$ cat src/rtl/button_event_arbiter_pkg.sv
// Purpose : shared FSM state encodings and width helper for the button event arbiter.
// Latency : n/a (types and constant functions only).
// Backpressure: n/a.
package button_event_arbiter_pkg;

  typedef enum logic [0:0] {
    ST_IDLE  = 1'b0,
    ST_OFFER = 1'b1
  } state_t;

  // Bits needed to hold values 0..value-1, never less than one bit.
  function automatic int clog2_min1(input int value);
    int r;
    r = 0;
    for (int b = 0; b < 31; b++) begin
      if ((1 << b) < value) r = b + 1;
    end
    return (r < 1) ? 1 : r;
  endfunction

endpackage

$ cat src/rtl/button_event_arbiter_debounce_channel.sv
// Purpose : one input lane - 2-flop sync, debounce counter, stable level, rising-edge pulse.
// Latency : pulse 3+DEBOUNCE_CYCLES edges after a clean rise is first sampled.
// Backpressure: none; pulse is a fire-and-forget single-cycle strobe.
//
// Ports: clock, reset_n (sync active-low), level (raw async input), pulse (1-cycle rising event).
module button_event_arbiter_debounce_channel
  import button_event_arbiter_pkg::*;
#(
  parameter int DEBOUNCE_CYCLES = 50000
) (
  input  logic clock,
  input  logic reset_n,
  input  logic level,
  output logic pulse
);

  localparam int CNT_W = clog2_min1(DEBOUNCE_CYCLES);
  localparam logic [CNT_W-1:0] CNT_LAST = CNT_W'(DEBOUNCE_CYCLES - 1);

  logic             sync_q1;
  logic             sync_q2;
  logic             stable;
  logic             stable_d;
  logic [CNT_W-1:0] count;

  always_ff @(posedge clock) begin
    if (!reset_n) begin
      sync_q1  <= 1'b0;
      sync_q2  <= 1'b0;
      stable   <= 1'b0;
      stable_d <= 1'b0;
      pulse    <= 1'b0;
      count    <= '0;
    end else begin
      sync_q1  <= level;
      sync_q2  <= sync_q1;
      stable_d <= stable;
      pulse    <= stable & ~stable_d;
      // Any cycle of agreement restarts the count, so only an unbroken run
      // of DEBOUNCE_CYCLES differing samples can flip the stable level.
      if (sync_q2 == stable) begin
        count <= '0;
      end else if (count == CNT_LAST) begin
        stable <= sync_q2;
        count  <= '0;
      end else begin
        count <= count + 1'b1;
      end
    end
  end

endmodule

$ cat src/rtl/button_event_arbiter.sv
// Purpose : debounced rising-edge events from NUM_INPUTS levels, served round-robin on a valid/ready port.
// Latency : event_valid 5+DEBOUNCE_CYCLES edges after a clean rise; at most one event per 2 cycles.
// Backpressure: event held stable until event_ready; repeat edges on a pending input merge and pulse overrun.
//
// Ports: clock, reset_n (sync active-low), level_in[NUM_INPUTS], event_valid/event_ready/event_id,
//        pending[NUM_INPUTS] (status), overrun (1-cycle merge indication).
module button_event_arbiter
  import button_event_arbiter_pkg::*;
#(
  parameter  int NUM_INPUTS      = 4,
  parameter  int DEBOUNCE_CYCLES = 50000,
  localparam int ID_WIDTH        = clog2_min1(NUM_INPUTS)
) (
  input  logic                  clock,
  input  logic                  reset_n,
  input  logic [NUM_INPUTS-1:0] level_in,
  output logic                  event_valid,
  input  logic                  event_ready,
  output logic [ID_WIDTH-1:0]   event_id,
  output logic [NUM_INPUTS-1:0] pending,
  output logic                  overrun
);

  logic [NUM_INPUTS-1:0] pulse_vec;
  logic [NUM_INPUTS-1:0] pending_q;
  logic [NUM_INPUTS-1:0] pending_d;
  logic [NUM_INPUTS-1:0] grant_clr;
  state_t                state_q;
  state_t                state_d;
  logic [ID_WIDTH-1:0]   rr_ptr_q;
  logic [ID_WIDTH-1:0]   rr_ptr_d;
  logic [ID_WIDTH-1:0]   event_id_q;
  logic [ID_WIDTH-1:0]   event_id_d;
  logic                  overrun_q;
  logic                  overrun_d;
  logic                  found;
  logic [ID_WIDTH-1:0]   sel_id;
  logic [ID_WIDTH:0]     idx_w;

  for (genvar i = 0; i < NUM_INPUTS; i++) begin : g_chan
    button_event_arbiter_debounce_channel #(
      .DEBOUNCE_CYCLES(DEBOUNCE_CYCLES)
    ) u_debounce_channel (
      .clock   (clock),
      .reset_n (reset_n),
      .level   (level_in[i]),
      .pulse   (pulse_vec[i])
    );
  end

  // Round-robin pick: first pending bit at or above rr_ptr, wrapping once.
  // idx_w carries one extra bit so rr_ptr + k never overflows before the wrap.
  always_comb begin
    found  = 1'b0;
    sel_id = '0;
    idx_w  = '0;
    for (int k = 0; k < NUM_INPUTS; k++) begin
      idx_w = {1'b0, rr_ptr_q} + (ID_WIDTH + 1)'(k);
      if (idx_w >= (ID_WIDTH + 1)'(NUM_INPUTS)) begin
        idx_w = idx_w - (ID_WIDTH + 1)'(NUM_INPUTS);
      end
      if (!found && pending_q[idx_w[ID_WIDTH-1:0]]) begin
        found  = 1'b1;
        sel_id = idx_w[ID_WIDTH-1:0];
      end
    end
  end

  always_comb begin
    state_d    = state_q;
    event_id_d = event_id_q;
    rr_ptr_d   = rr_ptr_q;
    grant_clr  = '0;
    case (state_q)
      ST_IDLE: begin
        if (found) begin
          event_id_d = sel_id;
          state_d    = ST_OFFER;
        end
      end
      ST_OFFER: begin
        if (event_ready) begin
          grant_clr[event_id_q] = 1'b1;
          rr_ptr_d = (event_id_q == ID_WIDTH'(NUM_INPUTS - 1)) ? '0 : event_id_q + 1'b1;
          state_d  = ST_IDLE;
        end
      end
      default: state_d = ST_IDLE;
    endcase
    // A fresh pulse beats a same-cycle grant clear so the new edge is not lost.
    pending_d = (pending_q & ~grant_clr) | pulse_vec;
    overrun_d = |(pulse_vec & pending_q);
  end

  always_ff @(posedge clock) begin
    if (!reset_n) begin
      state_q    <= ST_IDLE;
      event_id_q <= '0;
      rr_ptr_q   <= '0;
      pending_q  <= '0;
      overrun_q  <= 1'b0;
    end else begin
      state_q    <= state_d;
      event_id_q <= event_id_d;
      rr_ptr_q   <= rr_ptr_d;
      pending_q  <= pending_d;
      overrun_q  <= overrun_d;
    end
  end

  assign event_valid = (state_q == ST_OFFER);
  assign event_id    = event_id_q;
  assign pending     = pending_q;
  assign overrun     = overrun_q;

endmodule
$ cat config.mk
export PLATFORM = ihp-sg13g2
export DESIGN_NAME = button_event_arbiter
export DESIGN_NICKNAME = d
export VERILOG_FILES = /design/src/rtl/button_event_arbiter_pkg.sv /design/src/rtl/button_event_arbiter_debounce_channel.sv /design/src/rtl/button_event_arbiter.sv
export SDC_FILE = /design/constraint.sdc
export NUM_CORES = 1
export LEC_CHECK = 0
export ABC_AREA = 0
export BUFFER_PORTS_ARGS = -buffer_cell sg13g2_buf_2
export CAP_MARGIN = 40
export CORE_MARGIN = 25
export CORE_UTILIZATION = 40
export DETAILED_ROUTE_END_ITERATION = 8
export PLACE_DENSITY = 0.55
export SLEW_MARGIN = 20
export SYNTH_ARGS = -nofsm -noshare
export SYNTH_HDL_FRONTEND = slang
export SYNTH_HIERARCHICAL = 1
export SYNTH_SLANG_ARGS = --single-unit
$ cat constraint.sdc
create_clock -name clock -period 1.07 [get_ports clock]
set_input_delay 0 -clock clock [delete_from_list [all_inputs] [get_ports clock]]
set_output_delay 0 -clock clock [all_outputs]
set_load 0.02 [all_outputs]
Word level (Yosys, flattened, before mapping). Index checks and enable logic that the tools add are counted. W data, S select, Z words.

Bits in registers: 94. Input bits: 7. Output and inout port bits: 8.

Add/sub/neg operators: 12. Magnitude comparators: 10. Eq/ne operators: 9. Muxes and demuxes: 28. Bitwise gates (word level): 18. Reductions and logical operators: 18.

Operators by type and width (count): $add A16 B1 Y16 const B (4); $eq A16 B16 Y1 const B (4); $mux W2 (9); $lt A2 B3 Y1 const B (5); $reduce_and A2 Y1 (6); $reduce_or A3 Y1 (4); $mux W1 (11); $not A1 Y1 (10); $ge A3 B3 Y1 const B (3); $and A4 B4 Y4 (2); $bmux W1 S2 (4); $mux W4 (2); $sub A2 B1 Y2 const B (4); $add A2 B2 Y3 const B (2); $and A1 B1 Y1 (4); $eq A1 B1 Y1 (4); $logic_and A1 B1 Y1 (4); $not A4 Y4 (1); $or A4 B4 Y4 (1); $reduce_or A4 Y1 (1); $add A2 B1 Y3 const B (1); $ge A2 B3 Y1 const B (1); $logic_not A1 Y1 (3); $add A2 B1 Y2 const B (1); 4 further kinds (4).

Logic depth before layout (Yosys ltp). Gate-level depths: netlist (run 1).

Word-level depth: 16. Depth in mapped cells: 7.

Hierarchy. The synthesis (run 1) kept the hierarchy.

Modules (own cells, without submodules): button_event_arbiter_debounce_channel (instances 4, cells each 97, area an instance 1888.8 sq um, seq. area each 1028.8 sq um); button_event_arbiter (instances 1, cells each 64, area an instance 983.3 sq um, seq. area each 489.9 sq um).

Worst setup path after synthesis (run 1). Ideal clock, no wire load.

Path kind: flip-flop to flip-flop. From: register g_chan[0].u_debounce_channel.count[1]. To: register g_chan[0].u_debounce_channel.count[12]. Setup time: 0.120 ns. Arrival time: 0.926 ns. Required time: 0.950 ns. Path slack: 0.025 ns. Stages on the path, launching flop included: 8. Path buffers: 3. Clock period less this slack: 1.045 ns. Cells stage by stage: dfrbpq_1 nand4_1 buf_4 nor4_2 a21o_1 buf_8 buf_16 nor2_2.

Cells in the longest elaborated chain, start to end: 2.

Ends and longest elaborated chain: from (decl) (line button_event_arbiter_debounce_channel.sv:24) `logic [CNT_W-1:0] count;`; from (signal assigned) (line button_event_arbiter_debounce_channel.sv:47) `count <= count + 1'b1;`; parallel branches: the longest is 2 deep, another holds $add A16 B1 Y16.

Several ways; the timed one is not identified. A chain may end at the register's enable or synchronous reset.

Final worst setup path (run 1).
From: register g_chan[3].u_debounce_channel.count[4]. To: register g_chan[3].u_debounce_channel.count[13].

Cells in the longest elaborated chain, start to end: 2.

Ends and longest elaborated chain (line): from (decl) (button_event_arbiter_debounce_channel.sv:24); from (signal assigned) (button_event_arbiter_debounce_channel.sv:47); parallel branches: the longest is 2 deep, another holds $add A16 B1 Y16.

Several ways; the timed one is not identified.

==> metrics.txt, run 1 <==
Clock Path Buffers 2; grt ovf 0; Initial DRC Count 141; area growth from synthesis to layout 23.8%; post-DR vias/cell 5.24; Rows 38; Worst Setup SP g_chan[3].u_debounce_channel/count[4]; core area 0.0209 mm^2; per-cell routed wire length 17.7 um; Die Span Y 196 um; fin crit period 1040 ps; Setup Viol. Count Final 0; RSZ-0062 raised after global routing true; Detail Route Metal3 WL 5.08 mm; H-tree Lvls 4; Slew Viols, Final 0; Critical Path AT 1230 ps; largest net degree at the start of global routing 17; final wirelength 11.2 mm; Mapped Cells 452; port bufs 14; share of cells above drive strength 1 0.196; clock-pin slew on the worst setup and hold paths 30 ps; max_cap viols 0; Worst Tran Pin Value 276 ps; Skew-Pair Late Insertion Delay 300 ps; Post-DRT Antenna Nets 0; Yosys warning total 7; CTS tree built; Metal4 Wirelength 189 um; failing checks max-fanout violations; final hold violation count 0; critical path class register to register; Clock Skew 16.1 ps; synth unique cells 28; Netlist Area Pre-Place 0.00854 mm^2; Final Total Pwr 8.15 mW; GP Congestion 0.497; status complete, but fails checks; final core occ 0.506; Final #Nets 641; dominant synthesized flop cell dfrbpq_1; GRT Total Usage 0.0413; crit share post-route 0.971; vias 3320; wire length of the first global-routing pass 18.8 mm; Seq/Total Area, Yosys 0.539; max frequency 962 MHz; Avg Cell Area, Syn 18.9 um^2; setup slack, reg-to-reg 30 ps; worst r2r dst g_chan[3].u_debounce_channel/count[13]; Lkg Pwr 694 nW; die area 0.0385 mm^2; CTS buffer count 17; Horiz. Die Dim 196 um; top fanout value on the critical path 6; Metal2 WL 5.97 mm; Slew Limit Headroom 0.890; worst r2r src g_chan[3].u_debounce_channel/count[4]; PD cells 771 mW/mm^2; antenna violations before repair 0; Clock Sinks 94; vias in the first global route 3356; hpwl dp 8.04 mm; antenna cells 0; DRT Pass-1 Iters 4; #FFs+latches synth 94; Root Buffer buf_8; # Taps 0; crit path capture type register; Startpoint Class register; VDD IR max 9.62 mV; crit path to g_chan[3].u_debounce_channel/count[13]; R2R depth 4; DRC violations left 0; initial core utilization 0.409; num ports 15; max-fanout violation count 1; Critical Path RT 1260 ps; Tightest Hold Check Type input port to register
==> routing by layer <==
layer / global-route usage / vias to the layer above / share of wire
Metal4: 0 / 0 / 0.017
Metal3: 0.0707 / 49 / 0.45
Metal1: - / 1862 / -
Metal2: 0.0971 / 1409 / 0.53
Metal5: 0 / - / 0
==> sequential cells by signal, summed over array words and instances, names as in the netlist <==
register,count
g_chan.u_debounce_channel/stable,4
overrun,1
g_chan.u_debounce_channel/count,64
event_id,2
g_chan.u_debounce_channel/stable_d,4
g_chan.u_debounce_channel/sync_q1,4
rr_ptr_q,2
g_chan.u_debounce_channel/sync_q2,4
g_chan.u_debounce_channel/pulse,4
pending,4
event_valid,1
==> synthesized netlist by cell type (8+ instances only) <==
master	n	area share
a21oi_1	13	0.014
and2_1	8	0.0085
dfrbpq_1	94	0.54
inv_1	17	0.011
nand2_1	34	0.029
nand2b_1	11	0.012
nand3_1	19	0.020
nand4_1	21	0.027
nor2_1	44	0.037
nor2_2	41	0.052
nor3_1	12	0.013
nor4_1	16	0.020
nor4_2	9	0.023
or2_1	8	0.0085
xnor2_1	45	0.076
xor2_1	20	0.034
==> kinds of logic after synthesis <==
logic type | count (synthesis) | synth area share
flip-flops | 94 | 0.539
XOR/XNOR | 65 | 0.110
buffers and inverters | 29 | 0.0499
AO/OA/AOI/OAI | 29 | 0.0346
AND/OR/NAND/NOR | 230 | 0.261
other | 5 | 0.00425
==> worst max-delay path: stages, from the launching register on <==
cell	delay, ps
dfrbpq_1	230
nand3_1	270
nor4_1	240
xnor2_1	140
nor2_2	40
==> worst min path at each step <==
stage / from / to / cells after the start
global placement: level_in[2] / g_chan[2].u_debounce_channel/sync_q1 / 2
CTS: reset_n / g_chan[1].u_debounce_channel/sync_q2 / 3
global route: reset_n / g_chan[0].u_debounce_channel/count[10] / 4
detailed placement: level_in[0] / g_chan[0].u_debounce_channel/sync_q1 / 2
finish: reset_n / g_chan[0].u_debounce_channel/count[10] / 4
floorplan: reset_n / g_chan[0].u_debounce_channel/sync_q1 / 1
==> metrics by stage <==
| stage | hold slack [ps] | instance area, um^2 | setup WS (ps) | cells | TNS, ps |
|---|---|---|---|---|---|
| global placement | 156 | 9430 | 23.3 | 599 | 0 |
| finish | 51.1 | 10600 | 30.8 | 634 | 0 |
| detailed placement | 159 | 9430 | 22.1 | 599 | 0 |
| floorplan | 86.5 | 9180 | 24.7 | 541 | 0 |
| global route | 70.4 | 10600 | -52.1 | 634 | -379 |
| CTS | 47.3 | 10300 | 7.96 | 623 | 0 |
==> report_power, final <==
part | internal [mW] | switching (mW) | total [mW]
clock network | 2.24 | 1.01 | 3.25
registers | 4.78 | 0.00434 | 4.78
logic | 0.0414 | 0.0760 | 0.117
==> layout make-up <==
type	instances	area, um^2
Sequential cell	94	4610
Timing Repair Buffer	86	849
Inverter	17	92.5
Multi-Input combinational cell	324	3580
Tie cell	94	682
Clock inverter	2	10.9
Fill cell	1189	10300
Clock buffer	17	749
==> what timing repair did <==
item,in CTS,in global routing
hold buffers,5,0
setup endpoints to repair,0,64
hold endpoints to repair,8,0
gates resized for setup,0,36
setup buffers,0,11
==> layout by cell type, fill, tap and decap left out, types with 2 or more instances in the layout <==
cell            n
nand4_1        21
nor2_2         47
nor4_2         13
inv_1          19
xor2_1         20
buf_16         16
buf_8           7
or2_1           8
buf_2          25
nor2_1         38
dfrbpq_1       93
nor3_2          6
a21o_2          2
buf_1          45
and2_1          8
xnor2_1        45
nand2b_1       11
and4_1          4
a21oi_1        13
tiehi          94
a21o_1          4
dlygate4sd3_1   5
nor4_1         12
o21ai_1         6
a22oi_1         3
nor3_1          6
buf_4           5
nand2_1        34
nand3_1        19
No activity file was read; power rests on OpenSTA's default activity.
==> run 2: changes to the inputs <==
--- a/config.mk
+++ b/config.mk
@@ -11,7 +11,8 @@
 export CORE_MARGIN = 25
 export CORE_UTILIZATION = 40
 export DETAILED_ROUTE_END_ITERATION = 8
-export PLACE_DENSITY = 0.55
+export PLACE_DENSITY = 0.53
+export SETUP_SLACK_MARGIN = 0.2
 export SLEW_MARGIN = 20
 export SYNTH_ARGS = -nofsm -noshare
 export SYNTH_HDL_FRONTEND = slang
==> constraint.sdc (replaced) <==
create_clock -name clock -period 1.04 [get_ports clock]
set_input_delay 0 -clock clock [delete_from_list [all_inputs] [get_ports clock]]
set_output_delay 0 -clock clock [all_outputs]
set_load 0.02 [all_outputs]
==> run 2 against run 1 <==
- the flow still finishes with violations (max-fanout violations)
- clock skew fell by 13 ps
- sequential share of layout area fell by 2.7 points
- first-iteration DRC count fell by 2.8%
- cell count rose by 6.6%
- global-route usage rose by 0.23 points
- register-to-register slack got worse by 20 ps
- hold slack got worse by 23 ps
- largest power group unchanged
- combinational power rose by 10%
- critical endpoint is now g_chan[3].u_debounce_channel/stable
- non-clock buffer count rose by 32
- sequential cell count did not move
==> metrics.txt, run 2 (synthesized netlist as in run 1, its figures left out) <==
status complete, but fails checks; failing checks max-fanout violations; top fanout value on the critical path 2 (-4); antenna violations before repair 0 (unchanged); max reg flops 64 (unchanged); Lkg Pwr 659 nW (-5.1%); Clock Sinks 94 (unchanged); max-fanout violation count 1 (unchanged); PD cells 758 mW/mm^2 (-1.6%); vias 3406 (+2.6%); Skew-Pair Late Insertion Delay 290 ps (about the same); Placed Instances 608 (+1.5%); Int Power 7.38 mW (+4.5%); CTS tree built; Detail Route Metal3 WL 5.07 mm (-0.16%); Startpoint Class register; # Taps 0 (unchanged); area growth from synthesis to layout 32.3%; final hold violation count 0 (unchanged); Post-Layout Cell Count 676 (+6.6%); Switching Share 0.139 (+0.00529); DRT Pass-1 Iters 4 (unchanged); max_cap viols 0 (unchanged); Final #Nets 673 (+5.0%); worst r2r src g_chan[3].u_debounce_channel/count[0]; DRC violations left 0 (unchanged); Tightest Hold Check Type input port to register; Slew Viols, Final 0 (unchanged); R2R depth 7 (+3); GP Congestion 0.487 (-2.0%); Horiz. Die Dim 196 um (unchanged); hold path cells 3 (-1); worst r2r dst g_chan[3].u_debounce_channel/stable; clock network fraction of design power 0.411 (+0.012); max frequency 971 MHz (+0.91%); initial core utilization 0.409 (unchanged); placed cell areas 0.00956 mm^2 (+1.4%); Post-DRT Antenna Nets 0 (unchanged); Reg power frac 0.574 (-0.013); Metal2 WL 6.93 mm (+16%); clock-pin slew on the worst setup and hold paths 30 ps (about the same); VDD IR max 16.8 mV (+75%); Sw Pwr 1.19 mW (+9.3%); die area 0.0385 mm^2 (unchanged); Critical Path AT 1210 ps (-20 ps); core area 0.0209 mm^2 (unchanged); share of cells above drive strength 1 0.275 (+0.0796); largest net degree at the start of global routing 17 (unchanged); combinational share of power 0.015 (about the same); Metal4 Wirelength 132 um (-30%); Worst Tran Pin Value 266 ps (-10.4 ps); sequential cell area 0.00462 mm^2 (+0.35%); RSZ-0062 raised after global routing true; Setup Viol. Count Final 0 (unchanged); Hold Crit Start reset_n; Clock Path Buffers 2 (unchanged); GRT Total Usage 0.0436 (+0.00226); wire length of the first global-routing pass 20.0 mm (+6.1%); CTS buffer count 17 (unchanged); Final Total Pwr 8.57 mW (+5.1%); Root Buffer buf_8; critical path class register to register; Critical Path RT 1220 ps (-40 ps); crit path capture type register; port bufs 14 (unchanged); vias in the first global route 3532 (+5.2%); final non-filler cell area 0.0113 mm^2 (+6.9%); grt ovf 0 (unchanged); setup TNS 0 ps (unchanged); num ports 15 (unchanged); per-cell routed wire length 18.0 um (+1.3%); Slew Limit Headroom 0.894 (+0.00415); Reg with most FFs g_chan.u_debounce_channel/count; multi-input logic area 0.00380 mm^2 (+5.9%); crit share post-route 0.990 (+0.0190); Min-Delay Endpoint g_chan[1].u_debounce_channel/sync_q2; fin crit period 1030 ps (-9.39 ps); commonest non-fill, non-tap cell in the layout tiehi; H-tree Lvls 4 (unchanged); hpwl dp 8.07 mm (+0.35%); Die Span Y 196 um (unchanged); Fillers 1162 (-2.3%); most frequent cells in the layout tiehi (94), dfrbpq_1 (84), buf_1 (72); final wirelength 12.1 mm (+8.0%); setup slack, reg-to-reg 10 ps (-20 ps); Clock Skew 3.46 ps (-12.7 ps); Initial DRC Count 137 (-2.8%); Rows 38 (unchanged); antenna cells 0 (unchanged); post-DR vias/cell 5.04 (-3.8%)
## run 2: cell count changes in the layout (fill, tap and decap cells not counted), sizes merged
cell / previous run / this run
buf: 98 / 140
## run 2: routing by layer
layer / GRT usage / vias to the layer above / part of all wire
Metal1: - / 1943 / -
Metal2: 0.109 / 1439 / 0.57
Metal3: 0.0691 / 24 / 0.42
Metal4: 0.000457 / 0 / 0.011
Metal5: 0 / - / 0
## run 2: power by group through the flow
stage          registers (mW)  clock network [mW]  logic (mW)
6_report                 4.92                3.52       0.129
3_5_place_dp             4.96                   0       0.103
5_1_grt                  4.92                3.76       0.146
4_1_cts                  4.92                3.62       0.123
3_3_place_gp             4.96                   0       0.104
2_1_floorplan            4.96                   0      0.0834
## run 2: critical path, stage by stage (launching register included)
cell and delay (ps):
dfrbpq_2 180, nand4_1 170, buf_1 120, nor4_2 110, buf_1 110, buf_2 80, nand4_1 90, nand2b_1 50
## run 2: through the flow
step,util,setup slack (ps),hold WS (ps)
floorplan,-,37.9,86.5
global placement,0.458,-11.4,160
detailed placement,0.458,-27.0,156
CTS,0.529,20.2,16.9
global route,0.541,-60.4,35.8
finish,0.541,10.2,28.5
## run 2: worst max-delay path by stage
stage / from / end / depth (start not counted)
2_1_floorplan: g_chan[0].u_debounce_channel/count[0] / g_chan[0].u_debounce_channel/count[12] / 7
3_3_place_gp: g_chan[1].u_debounce_channel/count[3] / g_chan[1].u_debounce_channel/count[10] / 6
3_5_place_dp: g_chan[1].u_debounce_channel/count[3] / g_chan[1].u_debounce_channel/count[10] / 6
4_1_cts: g_chan[1].u_debounce_channel/count[0] / g_chan[1].u_debounce_channel/count[10] / 6
5_1_grt: g_chan[1].u_debounce_channel/count[3] / g_chan[1].u_debounce_channel/count[14] / 6
6_report: g_chan[3].u_debounce_channel/count[0] / g_chan[3].u_debounce_channel/stable / 7
## run 2: timing repair
action	4_1_cts	5_1_grt
hold buffers	5	0
setup buffers	25	9
pin swaps	62	45
setup endpoints to repair	70	73
endpoints found under the hold margin	8	0
resized for setup	61	32
## run 2: cell type report
| type | instances | area share |
|---|---|---|
| repair buffers | 118 | 0.113 |
| clock inverters | 2 | 0.000963 |
| flip-flops and latches | 94 | 0.409 |
| clock buffers | 27 | 0.0727 |
| tie cells | 94 | 0.0604 |
| inverters | 17 | 0.00819 |
| multi-input cells | 324 | 0.336 |
==> run 3: changes to the inputs <==
--- a/config.mk
+++ b/config.mk
@@ -5,12 +5,14 @@
 export SDC_FILE = /design/constraint.sdc
 export NUM_CORES = 1
 export LEC_CHECK = 0
-export ABC_AREA = 0
+export ABC_AREA = 1
 export BUFFER_PORTS_ARGS = -buffer_cell sg13g2_buf_2
 export CAP_MARGIN = 40
+export CORE_ASPECT_RATIO = 0.9
 export CORE_MARGIN = 25
 export CORE_UTILIZATION = 40
 export DETAILED_ROUTE_END_ITERATION = 8
+export HOLD_SLACK_MARGIN = 0.12
 export PLACE_DENSITY = 0.53
 export SETUP_SLACK_MARGIN = 0.2
 export SLEW_MARGIN = 20
==> run 3 against run 2 <==
- the flow finishes with violations (max-fanout violations, negative setup slack)
- fmax shrank 18%
- clock skew is essentially flat
- register-to-register slack lost 220 ps
- global-route usage grew 0.71 points
- die area shrank 4.0%
- synthesized cell count grew 15%
- sequential share of layout area shrank 1.8 points
- critical path type unchanged
==> metrics.txt, run 3 <==
commonest non-fill, non-tap cell in the layout buf_1; core area 0.0197 mm^2 (-5.5%); most common cell in the netlist nor2_1; area growth from synthesis to layout 46.9%; Netlist Area Pre-Place 0.00808 mm^2 (-5.4%); crit path capture type register; final hold violation count 0 (unchanged); RSZ-0062 raised after global routing true; Yosys warning total 7 (unchanged); Initial DRC Count 114 (-17%); wire length of the first global-routing pass 22.3 mm (+11%); ranking of synthesized cells by area dfrbpq_1 (57%), nor2_1 (8.6%), nor3_1 (6.5%); H-tree Lvls 4 (unchanged); #FFs+latches synth 94 (unchanged); GRT Total Usage 0.0507 (+0.00712); max reg flops 64 (unchanged); vias 3828 (+12%); antenna cells 0 (unchanged); port bufs 14 (unchanged); Seq/Total Area, Yosys 0.570 (+0.0306); DRC violations left 0 (unchanged); VDD IR max 21.2 mV (+26%); grt ovf 0 (unchanged); die area 0.0369 mm^2 (-4.0%); CTS tree built; most frequent cells in the layout buf_1 (126), tiehi (94), dfrbpq_1 (74); Critical Path AT 1430 ps (+220 ps); post-DR vias/cell 4.67 (-7.3%); Root Buffer buf_8; crit path setup slack, layout -210 ps (-220 ps); Rows 35 (-7.9%); Slew Limit Headroom 0.932 (+0.0381); Worst Tran Pin Value 170 ps (-95.5 ps); initial core utilization 0.409 (about the same); Yosys top cell area share 0.570 (+0.0306); DRT Pass-1 Iters 4 (unchanged); Skew-Pair Late Insertion Delay 290 ps (about the same); Place WS -218 ps (-191 ps); GP Congestion 0.477 (-2.1%); Critical Path RT 1220 ps (about the same); vias in the first global route 4105 (+16%); synth unique cells 23 (-18%); Lkg Pwr 560 nW (-15%); largest net degree at the start of global routing 17 (unchanged); Slew Viols, Final 0 (unchanged); # Taps 0 (unchanged); most instantiated cells after synthesis nor2_1 (96), dfrbpq_1 (94), inv_1 (87); cell accounting for the most synthesized area dfrbpq_1; top fanout value on the critical path 4 (+2); num ports 15 (unchanged); max frequency 800 MHz (-18%); clock-pin slew on the worst setup and hold paths 30 ps (about the same); dominant synthesized flop cell dfrbpq_1; share of cells above drive strength 1 0.332 (+0.0566); Clock Sinks 94 (unchanged); hpwl dp 8.77 mm (+8.7%); status complete, but fails checks; Setup Viol. Count Final 42 (+42); CTS buffer count 17 (unchanged); Startpoint Class register; Final #Nets 814 (+21%); Avg Cell Area, Syn 15.5 um^2 (-18%); max_cap viols 0 (unchanged); Clock Path Buffers 2 (unchanged); Clock Skew 3.17 ps (-0.294 ps); critical path class register to register; fin crit period 1250 ps (+220 ps); setup TNS -4320 ps (-4320 ps); crit share post-route 1.20 (+0.212); final core occ 0.601 (+0.0599); Post-DRT Antenna Nets 0 (unchanged); final wirelength 13.1 mm (+8.3%); PD cells 726 mW/mm^2 (-4.2%); final non-filler cell area 0.0119 mm^2 (+5.0%); Placed Instances 709 (+17%); placed cell areas 0.00972 mm^2 (+1.7%); Horiz. Die Dim 200 um (+1.9%); Die Span Y 185 um (-5.7%); Post-Layout Cell Count 820 (+21%); Mapped Cells 521 (+15%); Reg with most FFs g_chan.u_debounce_channel/count; failing checks max-fanout violations, negative setup slack; antenna violations before repair 0 (unchanged); max-fanout violation count 1 (unchanged); Tightest Hold Check Type input port to register; per-cell routed wire length 16.0 um (-11%)
## run 3: layer usage
layer   part of all wire  track usage  up-vias  wire length (um)
Metal1                 -            -     2211                 -
Metal2              0.59        0.126     1583              7730
Metal3              0.40       0.0815       34              5270
Metal4             0.011            0        0               143
Metal5                 0            0        -                 0
## run 3: worst max-delay path: stages, from the launching register on
cell      delay, ps
dfrbpq_2        190
nand2_2          60
nor3_2           90
nand4_1         150
nor3_2          110
nand3_1         140
nor3_2          160
nand2_2          90
nand2b_2         50
nor2b_2          90
## run 3: repair_timing
action,4_1_cts,5_1_grt
endpoints found under the setup margin,73,82
resized for setup,74,78
hold buffers,11,0
hold endpoints to repair,28,0
pin swaps,23,23
setup buffers,46,22
## run 3: where the power goes
part / switching, mW / internal, mW
combinational: 0.0863 / 0.0572
clock: 1.10 / 2.45
sequential: 0.00539 / 4.92
## run 3: cell type report
class                   count  area, um^2
inverters                  90         543
clock buffers              30         844
multi-input cells         327        3470
clock inverters             2        10.9
repair buffers            183        1680
fillers                  1062        7880
tie cells                  94         682
flip-flops and latches     94        4640
## run 3: path summary, 6_finish.rpt
kind | startpoint | endpoint | slack, ps | cells past startpoint
worst min-delay path | reset_n | g_chan[1].u_debounce_channel/stable | 140 | 4
worst max-delay path | g_chan[0].u_debounce_channel/count[1] | g_chan[0].u_debounce_channel/count[15] | -210 | 9
worst min register to register | g_chan[0].u_debounce_channel/stable_d | g_chan[0].u_debounce_channel/pulse | 230 | 1
worst max register to register | g_chan[0].u_debounce_channel/count[1] | g_chan[0].u_debounce_channel/count[15] | -210 | 9
## run 3: through the flow
| stage | hold slack, ps | power, mW |
|---|---|---|
| final | 138 | 8.62 |
| after global routing | 158 | 8.89 |
| after CTS | 231 | 8.70 |
| after detailed placement | 150 | 5.06 |
| after global placement | 149 | 5.06 |
| after floorplan | 79.4 | 5.03 |
## run 3: cells by family (layout without fill, tap and decap cells)
kind of cell	count (synthesis)	after routing	share of synthesized area
AND/OR/NAND/NOR	289	289	0.310
buffers and inverters	95	305	0.0705
flip-flops	94	94	0.570
AO/OA/AOI/OAI	36	36	0.0411
other	5	94	0.00449
XOR/XNOR	2	2	0.00359
